--- src/rtl/sched_pkg.sv ---
// Shared types and default sizing for the hardware process scheduler.
package sched_pkg;

    localparam int NPROC_DEFAULT  = 8;
    localparam int PROC_W_DEFAULT = 3;

    typedef enum logic [1:0] {
        SLOT_FREE    = 2'd0,
        SLOT_READY   = 2'd1,
        SLOT_BLOCKED = 2'd2,
        SLOT_RUNNING = 2'd3
    } slot_state_t;

    typedef enum logic [2:0] {
        ST_IDLE   = 3'd0,
        ST_RUN    = 3'd1,
        ST_SAVE   = 3'd2,
        ST_SELECT = 3'd3,
        ST_LOAD   = 3'd4
    } fsm_t;

endpackage

--- src/rtl/process_scheduler_rr_pick.sv ---
// Rotating-priority finder: first set bit of ready_mask at or after start_idx, wrapping.
module rr_pick #(
    parameter int NPROC  = 8,
    parameter int PROC_W = 3
) (
    input  logic [NPROC-1:0]  ready_mask,
    input  logic [PROC_W-1:0] start_idx,
    output logic              found,
    output logic [PROC_W-1:0] idx
);

    logic [PROC_W-1:0] cand_s;

    // Scan from the farthest offset down so the nearest ready slot wins.
    always_comb begin
        found  = 1'b0;
        idx    = start_idx;
        cand_s = start_idx;
        for (int i = NPROC - 1; i >= 0; i--) begin
            cand_s = start_idx + PROC_W'(i);
            if (ready_mask[cand_s]) begin
                found = 1'b1;
                idx   = cand_s;
            end else begin
                found = found;
            end
        end
    end

endmodule

--- src/rtl/process_scheduler.sv ---
// Round-robin hardware process scheduler: slot table, quantum counter and switch FSM.
module process_scheduler
    import sched_pkg::*;
#(
    parameter int NPROC   = NPROC_DEFAULT,
    parameter int PROC_W  = PROC_W_DEFAULT,
    parameter int PC_W    = 32,
    parameter int QUANTUM = 16
) (
    input  logic              clk,
    input  logic              reset,
    input  logic              enable,
    input  logic              retire,
    input  logic [PC_W-1:0]   pc_in,
    input  logic              create_valid,
    input  logic [PROC_W-1:0] create_id,
    input  logic [PC_W-1:0]   create_pc,
    input  logic              proc_end,
    input  logic              io_block,
    input  logic              io_done_valid,
    input  logic [PROC_W-1:0] io_done_id,
    output logic              hold,
    output logic              switch_valid,
    output logic [PC_W-1:0]   next_pc,
    output logic [PROC_W-1:0] cur_proc,
    output logic              running,
    output logic              err
);

    localparam int QW = (QUANTUM > 2) ? $clog2(QUANTUM) : 1;
    localparam logic [QW-1:0] QLAST = QW'(QUANTUM - 1);

    slot_state_t       slot_state_r [NPROC];
    logic [PC_W-1:0]   saved_pc_r   [NPROC];
    fsm_t              state_r, next_state_s;
    logic [QW-1:0]     qcnt_r;
    logic [PROC_W-1:0] cur_proc_r;
    slot_state_t       save_kind_r, event_kind_s;
    logic [PC_W-1:0]   next_pc_r;
    logic              hold_r, switch_valid_r, running_r, err_r;
    logic [NPROC-1:0]  ready_s;
    logic              event_s, err_s, pick_found_s;
    logic [PROC_W-1:0] pick_idx_s;

    // Ready mask for the priority finder.
    always_comb begin
        ready_s = '0;
        for (int i = 0; i < NPROC; i++) begin
            ready_s[i] = (slot_state_r[i] == SLOT_READY);
        end
    end

    rr_pick #(.NPROC(NPROC), .PROC_W(PROC_W)) u_pick (
        .ready_mask (ready_s),
        .start_idx  (cur_proc_r + PROC_W'(1)),
        .found      (pick_found_s),
        .idx        (pick_idx_s)
    );

    // Slice-ending event detection; proc_end outranks io_block outranks expiry.
    always_comb begin
        event_s      = 1'b0;
        event_kind_s = SLOT_READY;
        if (state_r == ST_RUN && retire) begin
            event_s = proc_end || io_block || (qcnt_r == QLAST);
        end else begin
            event_s = 1'b0;
        end
        if (proc_end) begin
            event_kind_s = SLOT_FREE;
        end else if (io_block) begin
            event_kind_s = SLOT_BLOCKED;
        end else begin
            event_kind_s = SLOT_READY;
        end
    end

    // Illegal external commands: create to a non-FREE slot, io_done to a non-BLOCKED slot.
    always_comb begin
        err_s = 1'b0;
        if (create_valid && slot_state_r[create_id] != SLOT_FREE) begin
            err_s = 1'b1;
        end else begin
            err_s = 1'b0;
        end
        if (io_done_valid && slot_state_r[io_done_id] != SLOT_BLOCKED) begin
            err_s = 1'b1;
        end else begin
            err_s = err_s;
        end
    end

    // Next-state logic for the switch sequence.
    always_comb begin
        next_state_s = state_r;
        case (state_r)
            ST_IDLE:   if (enable && (|ready_s)) next_state_s = ST_SELECT; else next_state_s = ST_IDLE;
            ST_RUN:    if (event_s) next_state_s = ST_SAVE; else next_state_s = ST_RUN;
            ST_SAVE:   if (enable) next_state_s = ST_SELECT; else next_state_s = ST_IDLE;
            ST_SELECT: if (pick_found_s) next_state_s = ST_LOAD; else next_state_s = ST_IDLE;
            ST_LOAD:   next_state_s = ST_RUN;
            default:   next_state_s = ST_IDLE;
        endcase
    end

    // FSM state register.
    always_ff @(posedge clk or posedge reset) begin
        if (reset) begin
            state_r <= ST_IDLE;
        end else begin
            state_r <= next_state_s;
        end
    end

    // Registered outputs, quantum counter and selection latch.
    always_ff @(posedge clk or posedge reset) begin
        if (reset) begin
            hold_r         <= 1'b0;
            switch_valid_r <= 1'b0;
            running_r      <= 1'b0;
            err_r          <= 1'b0;
            next_pc_r      <= '0;
            cur_proc_r     <= '0;
            qcnt_r         <= '0;
            save_kind_r    <= SLOT_FREE;
        end else begin
            hold_r         <= (next_state_s == ST_SAVE) || (next_state_s == ST_SELECT);
            switch_valid_r <= (next_state_s == ST_LOAD);
            running_r      <= (next_state_s == ST_RUN);
            err_r          <= err_s;
            if (event_s) begin
                save_kind_r <= event_kind_s;
            end
            if (state_r == ST_SELECT && pick_found_s) begin
                cur_proc_r <= pick_idx_s;
                next_pc_r  <= saved_pc_r[pick_idx_s];
            end
            if (state_r == ST_LOAD || event_s) begin
                qcnt_r <= '0;
            end else if (state_r == ST_RUN && retire) begin
                qcnt_r <= qcnt_r + QW'(1);
            end
        end
    end

    // Slot table; FSM and command writes never target the same slot in one cycle.
    always_ff @(posedge clk or posedge reset) begin
        if (reset) begin
            for (int i = 0; i < NPROC; i++) begin
                slot_state_r[i] <= SLOT_FREE;
                saved_pc_r[i]   <= '0;
            end
        end else begin
            if (create_valid && slot_state_r[create_id] == SLOT_FREE) begin
                slot_state_r[create_id] <= SLOT_READY;
                saved_pc_r[create_id]   <= create_pc;
            end
            if (io_done_valid && slot_state_r[io_done_id] == SLOT_BLOCKED) begin
                slot_state_r[io_done_id] <= SLOT_READY;
            end
            if (state_r == ST_SAVE) begin
                slot_state_r[cur_proc_r] <= save_kind_r;
                saved_pc_r[cur_proc_r]   <= pc_in;
            end
            if (state_r == ST_LOAD) begin
                slot_state_r[cur_proc_r] <= SLOT_RUNNING;
            end
        end
    end

    assign hold         = hold_r;
    assign switch_valid = switch_valid_r;
    assign next_pc      = next_pc_r;
    assign cur_proc     = cur_proc_r;
    assign running      = running_r;
    assign err          = err_r;

endmodule

--- config.mk ---
export PLATFORM = ihp-sg13g2
export DESIGN_NAME = process_scheduler
export DESIGN_NICKNAME = d
export VERILOG_FILES = /design/src/rtl/sched_pkg.sv /design/src/rtl/process_scheduler_rr_pick.sv /design/src/rtl/process_scheduler.sv
export SDC_FILE = /design/constraint.sdc
export NUM_CORES = 1
export LEC_CHECK = 0
export ABC_AREA = 1
export BUFFER_PORTS_ARGS = -buffer_cell sg13g2_buf_2
export CAP_MARGIN = 20
export CORE_MARGIN = 17
export CORE_UTILIZATION = 55
export DETAILED_ROUTE_END_ITERATION = 10
export PLACE_DENSITY = 0.75
export SLEW_MARGIN = 20
export SYNTH_ARGS = -nofsm -noshare
export SYNTH_HDL_FRONTEND = slang
export SYNTH_SLANG_ARGS = --single-unit
--- constraint.sdc ---
create_clock -name clk -period 7.55 [get_ports clk]
set_input_delay 0.3775 -clock clk [delete_from_list [all_inputs] [get_ports clk]]
set_output_delay 0.3775 -clock clk [all_outputs]
set_load 0.02 [all_outputs]
==> summary.md, run 1 <==
| Metric | Value |
|---|---|
| Synth Warn # | `1` |
| CTS tree | `done` |
| Worst path buffer plus inverter count | `11` |
| Syn_area_per_cell | `14.30 um^2` |
| Register bit count reported by yosys | `318` |
| Kind of critical path | `register to register` |
| Commonest cells in the netlist | `nand3_1, nand2_1, dfrbpq_1` |
| Dpl hpwl | `64780 um` |
| CP max-delay cell | `buf_1` |
| Post-synth top area share | `45.30%` |
| Cell Area, Synth | `34400 um^2` |
| Critical Path RT | `7.74 ns` |
| Worst setup EP type | `register` |
| Max-fanout violation count | `0` |
| N_diodes | `0` |
| Area after DPL | `34280 um^2` |
| Initial core utilization | `56.09%` |
| Worst-Skew Late Latency | `0.31 ns` |
| CTS Sinks | `318` |
| Total grt overflow | `0` |
| Sequential area share after synthesis | `45.30%` |
| GP Congestion | `0.5196` |
| CP arrival | `3.64 ns` |
| Syn Nets | `2484` |
| CTS Buffer Depth | `3` |
| Critical path startpoint category | `register` |
| Area leader, netlist | `dfrbpq_1` |
| Min Tclk post-route | `3.450 ns` |
| Worst slew margin | `73.99%` |
| CP top delay family | `buffers and inverters` |
| Crit-path max cell delay | `0.34 ns` |
| Routed Antenna Nets | `0` |
| Maxcap violations | `0` |
| Routed len/inst | `32.91 um` |
| Area Growth Syn to Fin | `5.581%` |
| Die ar. | `80700 um^2` |
| Status | `finished, final reports clean` |
| DRC Markers | `0` |
| Final hold vios | `0` |
| DRT iter0 DRCs | `1677` |
| Final max-slew violation count | `0` |
| Ys flop type | `dfrbpq_1` |
| Worst-path clk slew | `0.03 ns` |
| CTS Hold Buffers Added | `0` |
| FMAX | `289.9 MHz` |
| Largest family of logic cells by synthesized area | `simple AND/OR/NAND/NOR gates` |
| Core area | `61330 um^2` |
| Critical-path cell list | `buf_1 -> buf_1 -> inv_8 -> nand2_2 -> nand2_2 -> buf_1 -> nand3_1 -> nand2_1 -> nor2b_2 -> nor2_2 -> inv_1 -> nor3_2 -> nand4_1 -> inv_1 -> nor4_2 -> inv_8 -> buf_1 -> a21oi_2 -> buf_1 -> buf_1 -> buf_1 -> nand2_2 -> nand3_1` |
| First-pass GRT wire length | `128600 um` |
| Cts repair resizes | `0` |
| Ports | `117` |
| Metal3 wire len | `39050 um` |
| Min-delay worst type | `input pin to register` |
| Metal4 wire length | `7044 um` |
| RSZ-0062 raised after global routing | `false` |
| Layout fillers | `3289` |
| Post-route cell area | `36320 um^2` |
| Worst-path fanout max | `8` |
| Largest net degree at the start of global routing | `9` |
| Num tapcells | `0` |
| Metal2 Routed Length | `38870 um` |
| Share of cells above drive strength 1 | `12.74%` |
| Clk_skew | `0.007373 ns` |
| Via count | `17984` |
| Die width | `284.1 um` |
| Via/cell ratio | `6.941` |
| Total CTS buffers | `49` |
| Vias in the first global route | `17626` |
| Routed wire length | `85280 um` |
| Fin Hold WS | `0.2492 ns` |
| Post-synthesis mux area share | `0%` |
| Simple-Gate Fraction of Synth Area | `28.93%` |
| Root Driver | `buf_8` |
| GR Util All Layers | `13.55%` |
| Buffers on Ports | `116` |
| Setup-failing EPs final | `0` |
| Total negative slack | `0 ns` |
| Largest cells by area after synthesis | `dfrbpq_1, nand3_1, nand2_1, a22oi_1, o21ai_1` |
| Slew @ Worst Pin | `0.6523 ns` |
| Top-count cell post-synth | `nand3_1` |
| Cell row count | `65` |
| Dominant cell type by count on the critical path | `buf_1` |
| DR pass1 iterations | `5` |
| Post-Syn Instances | `2406` |
| Yosys cell types | `34` |
| Xor/xnor share of the synthesized area | `0.1688%` |
| H-tree lvl count | `3` |
| Post-CTS Setup Bufs | `0` |
| Nets@finish | `2670` |
| Initial antenna violation count | `0` |
| Tcrit/Tclk final | `45.69%` |
| Die Span Y | `284.1 um` |
| Post-synthesis compound-gate area fraction | `11.90%` |
==> cell type report <==
class                      count  area [um^2]  area share [%]
sequential                   318        15580           42.90
multi-input combinational   1554        14110           38.84
clock buffer                  49         2027           5.581
clock inverter                 1        7.258         0.01998
inverter                     291         1644           4.526
timing repair buffer         378         2954           8.133
==> final timing paths <==
| path | from | cells past startpoint | slack [ns] | end |
|---|---|---|---|---|
| max | cur_proc[0]$_DFFE_PP0P_ | 23 | 4.10 | next_pc[18]$_DFFE_PP0P_ |
| min | io_done_valid | 3 | 0.25 | err$_DFF_PP0_ |
| max reg2reg | cur_proc[0]$_DFFE_PP0P_ | 23 | 4.10 | next_pc[18]$_DFFE_PP0P_ |
| min reg2reg | saved_pc_r[141]$_DFF_PP0_ | 2 | 0.30 | saved_pc_r[141]$_DFF_PP0_ |
| max in group asynchronous | reset | 9 | 5.58 | saved_pc_r[158]$_DFF_PP0_ |
| min in group asynchronous | reset | 2 | 0.36 | next_pc[19]$_DFFE_PP0P_ |
==> cells in the final DEF (no fill, tap or decap), drive strengths merged <==
master,count
xnor2,4
and2,1
nor2,74
nand3,446
nor3,31
dfrbpq,318
nand2b,54
a221oi,6
o21ai,193
a21o,3
a21oi,25
nand2,501
nor4,8
nand3b,11
buf,427
inv,292
nand4,5
and3,2
nor2b,8
a22oi,182
==> layer usage <==
metal | vias up | global-route usage [%] | share of wire, %
Metal2 | 8361 | 32.11 | 46
Metal3 | 1027 | 22.15 | 46
Metal1 | 8561 | - | -
Metal4 | 35 | 0.9560 | 8.3
Metal5 | - | 0.04682 | 0.37
==> state kept, by name (all words and copies together) (netlist names) <==
signal / flops
cur_proc: 3
err: 1
next_pc: 32
qcnt_r: 4
running: 1
save_kind_r: 2
saved_pc_r: 256
slot_state_r: 16
state_r: 3
==> tightest hold or removal path: stages <==
cell and delay (ns):
buf_2 0.06, nand2_1 0.04, o21ai_1 0.04
==> metrics by stage <==
step / std cells / worst slack [ns] / utilization, %
after floorplan: 2406 / 1.605 / -
after global placement: 2541 / 4.340 / 55.90
after detailed placement: 2541 / 4.149 / 55.90
after CTS: 2591 / 4.146 / 59.22
after global routing: 2591 / 3.789 / 59.22
final: 2591 / 4.100 / 59.22
==> cell families after synthesis <==
group,after synthesis
AND/OR/NAND/NOR,1141
buffers and inverters,534
AO/OA/AOI/OAI,409
flip-flops,318
XOR/XNOR,4
Power of run 1 is left out: the tool's default activity adds up to more than one toggle a clock period on the data nets, which glitch-free logic cannot reach.
==> run 2, diff against run 1 <==
==> constraint.sdc (replaced) <==
create_clock -name clk -period 3.4 [get_ports clk]
set_input_delay 0.17 -clock clk [delete_from_list [all_inputs] [get_ports clk]]
set_output_delay 0.17 -clock clk [all_outputs]
set_load 0.02 [all_outputs]
==> summary.md, run 2 (synthesized netlist as in run 1, its figures left out) <==
| Metric | Value |
|---|---|
| Routed Antenna Nets | `0` |
| Reg-to-reg startpoint | `cur_proc[0]$_DFFE_PP0P_` |
| Total negative slack | `0 ns` |
| Critical path startpoint category | `register` |
| Cts repair resizes | `0` |
| Maxcap violations | `0` |
| Worst-path clk slew | `0.03 ns` |
| GP Congestion | `0.5094` |
| Total CTS buffers | `49` |
| Worst setup EP type | `register` |
| Initial core utilization | `56.09%` |
| Setup-failing EPs final | `0` |
| Most frequent cells in the layout | `nand3_1, nand2_1, dfrbpq_1` |
| FMAX | `360.9 MHz` |
| DRT iter0 DRCs | `1685` |
| CTS Buffer Depth | `3` |
| Metal2 Routed Length | `39660 um` |
| CTS Sinks | `318` |
| Final max-slew violation count | `0` |
| DRC Markers | `0` |
| Buffers on Ports | `116` |
| Die Span Y | `284.1 um` |
| Metal3 wire len | `39480 um` |
| RSZ-0062 raised after global routing | `false` |
| Leading cell type in the layout, fill and taps excluded | `nand3_1` |
| H-tree lvl count | `3` |
| Largest net degree at the start of global routing | `9` |
| CP arrival | `2.96 ns` |
| Routed len/inst | `33.17 um` |
| Clk_skew | `0.009926 ns` |
| Cell row count | `65` |
| Final hold vios | `0` |
| Metal4 wire length | `6974 um` |
| Largest register FFs | `256` |
| First-pass GRT wire length | `130100 um` |
| Die width | `284.1 um` |
| Nets@finish | `2682` |
| Share of cells above drive strength 1 | `13.06%` |
| Via count | `18323` |
| Status | `finished, final reports clean` |
| Tcrit/Tclk final | `81.50%` |
| Dpl hpwl | `64860 um` |
| Die ar. | `80700 um^2` |
| CTS tree | `done` |
| Critical Path RT | `3.59 ns` |
| Worst slew margin | `64.12%` |
| Core area | `61330 um^2` |
| Min Tclk post-route | `2.771 ns` |
| Routed wire length | `86340 um` |
| Worst Hold Launch | `create_valid` |
| GR Util All Layers | `13.70%` |
| Area Growth Syn to Fin | `6.013%` |
| Via/cell ratio | `7.039` |
| Total grt overflow | `0` |
| Max-fanout violation count | `0` |
| Initial antenna violation count | `0` |
| Crit. Startpoint | `cur_proc[0]$_DFFE_PP0P_` |
| Biggest register | `saved_pc_r` |
| Kind of critical path | `register to register` |
| Num tapcells | `0` |
| Min-delay worst type | `input pin to register` |
| Root Driver | `buf_8` |
| Worst-Skew Late Latency | `0.31 ns` |
| Worst-path fanout max | `8` |
| Slew @ Worst Pin | `0.8996 ns` |
| N_diodes | `0` |
| Ports | `117` |
| Vias in the first global route | `17725` |
| DR pass1 iterations | `5` |
run 2: repair_timing:
| action | in CTS | in global routing |
|---|---|---|
| endpoints found under the hold margin | 1 | 0 |
| setup endpoints to repair | 0 | 0 |
| setup buffers | 0 | 0 |
| hold buffers | 1 | 0 |
run 2: layer usage:
layer	vias to the layer above	track usage (%)	part of all wire [%]
Metal1	8594	-	-
Metal2	8644	32.65	46
Metal3	1058	22.37	46
Metal4	27	0.8073	8.1
Metal5	-	0.04256	0.27
run 2: path summary, 6_finish.rpt:
path	cells after the start	slack, ns	end
max	20	0.63	next_pc[17]$_DFFE_PP0P_
min	3	0.04	err$_DFF_PP0_
max reg2reg	20	0.63	next_pc[17]$_DFFE_PP0P_
min reg2reg	2	0.30	saved_pc_r[184]$_DFF_PP0_
max in group asynchronous	6	2.17	saved_pc_r[119]$_DFF_PP0_
min in group asynchronous	3	0.36	saved_pc_r[121]$_DFF_PP0_
run 2: area by class of cell:
| type | instances | area [um^2] |
|---|---|---|
| Fill cell | 3283 | 24860 |
| Sequential cell | 318 | 15580 |
| Multi-Input combinational cell | 1554 | 14110 |
| Timing Repair Buffer | 390 | 3101 |
| Clock buffer | 49 | 2027 |
| Inverter | 291 | 1646 |
| Clock inverter | 1 | 7.258 |
run 2: through the flow:
step | util, % | setup WS, ns | area [um^2] | std cells | hold WS (ns)
2_1_floorplan | - | 0.3161 | 34400 | 2406 | 0.2694
3_3_place_gp | 56.12 | 0.8302 | 34420 | 2552 | 0.2816
3_5_place_dp | 56.12 | 0.6945 | 34420 | 2552 | 0.2960
4_1_cts | 59.46 | 0.6664 | 36470 | 2603 | 0.008191
5_1_grt | 59.46 | 0.3868 | 36470 | 2603 | 0.009596
6_report | 59.46 | 0.6291 | 36470 | 2603 | 0.03578
run 2: critical path, stage by stage, from the launching register on:
cell,delay [ns]
dfrbpq_1,0.31
buf_1,0.21
xnor2_1,0.16
nand3_1,0.16
nand2_1,0.08
nor2b_2,0.05
nor2_2,0.09
nand2_2,0.08
nand2_2,0.04
nand2_2,0.05
nand2_2,0.03
nand2_2,0.04
nand2_2,0.04
nand2_2,0.06
xnor2_1,0.31
buf_1,0.34
buf_1,0.26
nand3_1,0.17
nand2_2,0.07
nand2_2,0.05
nand3_1,0.04
Power of run 2 is left out for the same reason.
==> run 3, diff against run 2 <==
--- a/config.mk
+++ b/config.mk
@@ -11,7 +11,7 @@
 export CORE_MARGIN = 17
 export CORE_UTILIZATION = 55
 export DETAILED_ROUTE_END_ITERATION = 10
-export PLACE_DENSITY = 0.75
+export PLACE_DENSITY = 0.78
 export SLEW_MARGIN = 20
 export SYNTH_ARGS = -nofsm -noshare
 export SYNTH_HDL_FRONTEND = slang
==> constraint.sdc (replaced) <==
create_clock -name clk -period 2.4 [get_ports clk]
set_input_delay 0.12 -clock clk [delete_from_list [all_inputs] [get_ports clk]]
set_output_delay 0.12 -clock clk [all_outputs]
set_load 0.02 [all_outputs]
==> summary.md, run 3 (synthesized netlist as in run 1, its figures left out) <==
| Metric | Value |
|---|---|
| First-pass GRT wire length | `131700 um` |
| Share of cells above drive strength 1 | `14.82%` |
| Critical path startpoint category | `register` |
| Routed wire length | `88110 um` |
| Critical Path RT | `2.59 ns` |
| Max-fanout violation count | `0` |
| Routed len/inst | `33.14 um` |
| Status | `finished, final reports clean` |
| Worst-Skew Late Latency | `0.32 ns` |
| Die width | `284.1 um` |
| Worst setup margin | `0.1626 ns` |
| Area Growth Syn to Fin | `8.002%` |
| FMAX | `446.9 MHz` |
| Placed Cells | `2599` |
| Die ar. | `80700 um^2` |
| Cell row count | `65` |
| Leading cell type in the layout, fill and taps excluded | `nand3_1` |
| Kind of critical path | `register to register` |
| Clk_skew | `0.01186 ns` |
| Min Tclk post-route | `2.237 ns` |
| Maxcap violations | `0` |
| Root Driver | `buf_8` |
| CTS tree | `done` |
| Layout fillers | `3251` |
| CP arrival | `2.42 ns` |
| DR pass1 iterations | `7` |
| Worst setup EP type | `register` |
| Setup-failing EPs final | `0` |
| Via count | `18531` |
| Vias in the first global route | `17648` |
| Metal2 Routed Length | `40960 um` |
| Final hold vios | `0` |
| CTS Buffer Depth | `3` |
| Initial antenna violation count | `0` |
| DRT iter0 DRCs | `1623` |
| Via/cell ratio | `6.969` |
| Ports | `117` |
| Dpl hpwl | `66940 um` |
| Worst-path clk slew | `0.03 ns` |
| Die Span Y | `284.1 um` |
| Min-delay worst type | `input pin to register` |
| Largest net degree at the start of global routing | `9` |
| Worst-path fanout max | `8` |
| Most frequent cells in the layout | `nand3_1, nand2_1, dfrbpq_1` |
| Biggest register | `saved_pc_r` |
| Metal3 wire len | `39140 um` |
| Core Util, Final | `60.58%` |
| DRC Markers | `0` |
| Total grt overflow | `0` |
| Buffers on Ports | `116` |
| Worst slew margin | `81.03%` |
| GP Congestion | `0.5189` |
| Initial core utilization | `56.09%` |
| Slew @ Worst Pin | `0.4757 ns` |
| Core area | `61330 um^2` |
| Fin cells | `2659` |
| Num tapcells | `0` |
| Dpl ws | `0.001761 ns` |
| Tcrit/Tclk final | `93.23%` |
| GR Util All Layers | `13.94%` |
| Total CTS buffers | `49` |
| CTS Sinks | `318` |
| H-tree lvl count | `3` |
| Nets@finish | `2738` |
| Largest register FFs | `256` |
| Routed Antenna Nets | `0` |
| RSZ-0062 raised after global routing | `true` |
| N_diodes | `0` |
| Metal4 wire length | `7742 um` |
| Final max-slew violation count | `0` |
[run 3: repair_timing]
item | CTS | global route
gates resized for setup | 0 | 18
setup endpoints to repair | 0 | 31
endpoints found under the hold margin | 3 | 1
hold buffers | 4 | 1
setup buffers | 0 | 5
[run 3: path summary, 6_finish.rpt]
check	start	endpoint	cells past startpoint	slack, ns
setup reg to reg	cur_proc[0]$_DFFE_PP0P_	next_pc[0]$_DFFE_PP0P_	22	0.16
hold / removal	create_pc[31]	saved_pc_r[95]$_DFF_PP0_	3	0.03
setup / recovery	cur_proc[0]$_DFFE_PP0P_	next_pc[0]$_DFFE_PP0P_	22	0.16
min in group asynchronous	reset	saved_pc_r[214]$_DFF_PP0_	3	0.14
hold reg to reg	saved_pc_r[227]$_DFF_PP0_	saved_pc_r[227]$_DFF_PP0_	2	0.30
max in group asynchronous	reset	saved_pc_r[94]$_DFF_PP0_	6	1.44
[run 3: final cells by class]
type / instances / area, um^2 / share of cell area (%)
clock buffer: 49 / 2027 / 5.455
sequential: 318 / 15580 / 41.94
multi-input combinational: 1554 / 14110 / 37.97
clock inverter: 1 / 7.258 / 0.01954
inverter: 291 / 1649 / 4.440
timing repair buffer: 446 / 3778 / 10.17
[run 3: metrics by stage]
step / hold slack [ns] / instance area, um^2 / TNS (ns)
after CTS: 0.0001932 / 37040 / 0
after detailed placement: 0.2892 / 34940 / 0
after global routing: 0.02067 / 37150 / -0.003765
final: 0.02744 / 37150 / 0
after floorplan: 0.2194 / 34400 / 0
after global placement: 0.2828 / 34940 / 0
[run 3: routing by layer]
| metal | global-route usage [%] | vias up | part of all wire [%] |
|---|---|---|---|
| Metal2 | 33.77 | 8650 | 46 |
| Metal5 | 0.02979 | - | 0.30 |
| Metal4 | 1.020 | 37 | 8.8 |
| Metal1 | - | 8694 | - |
| Metal3 | 22.21 | 1150 | 44 |
[run 3: critical path, stage by stage (launching register included)]
cell      delay (ns)
dfrbpq_2        0.26
inv_8           0.05
buf_1           0.12
a21oi_1         0.09
nor2_1          0.07
o21ai_1         0.15
nor2_2          0.08
nor2_2          0.09
nand2_2         0.07
nand2_2         0.04
nand2_2         0.04
nand2_2         0.03
nand2_2         0.06
nand2_2         0.05
nand2_2         0.07
xnor2_1         0.13
buf_8           0.13
buf_2           0.15
buf_1           0.13
nand3_1         0.15
nand2_2         0.06
nand2_2         0.04
nand3_1         0.04
Power of run 3 is left out for the same reason.
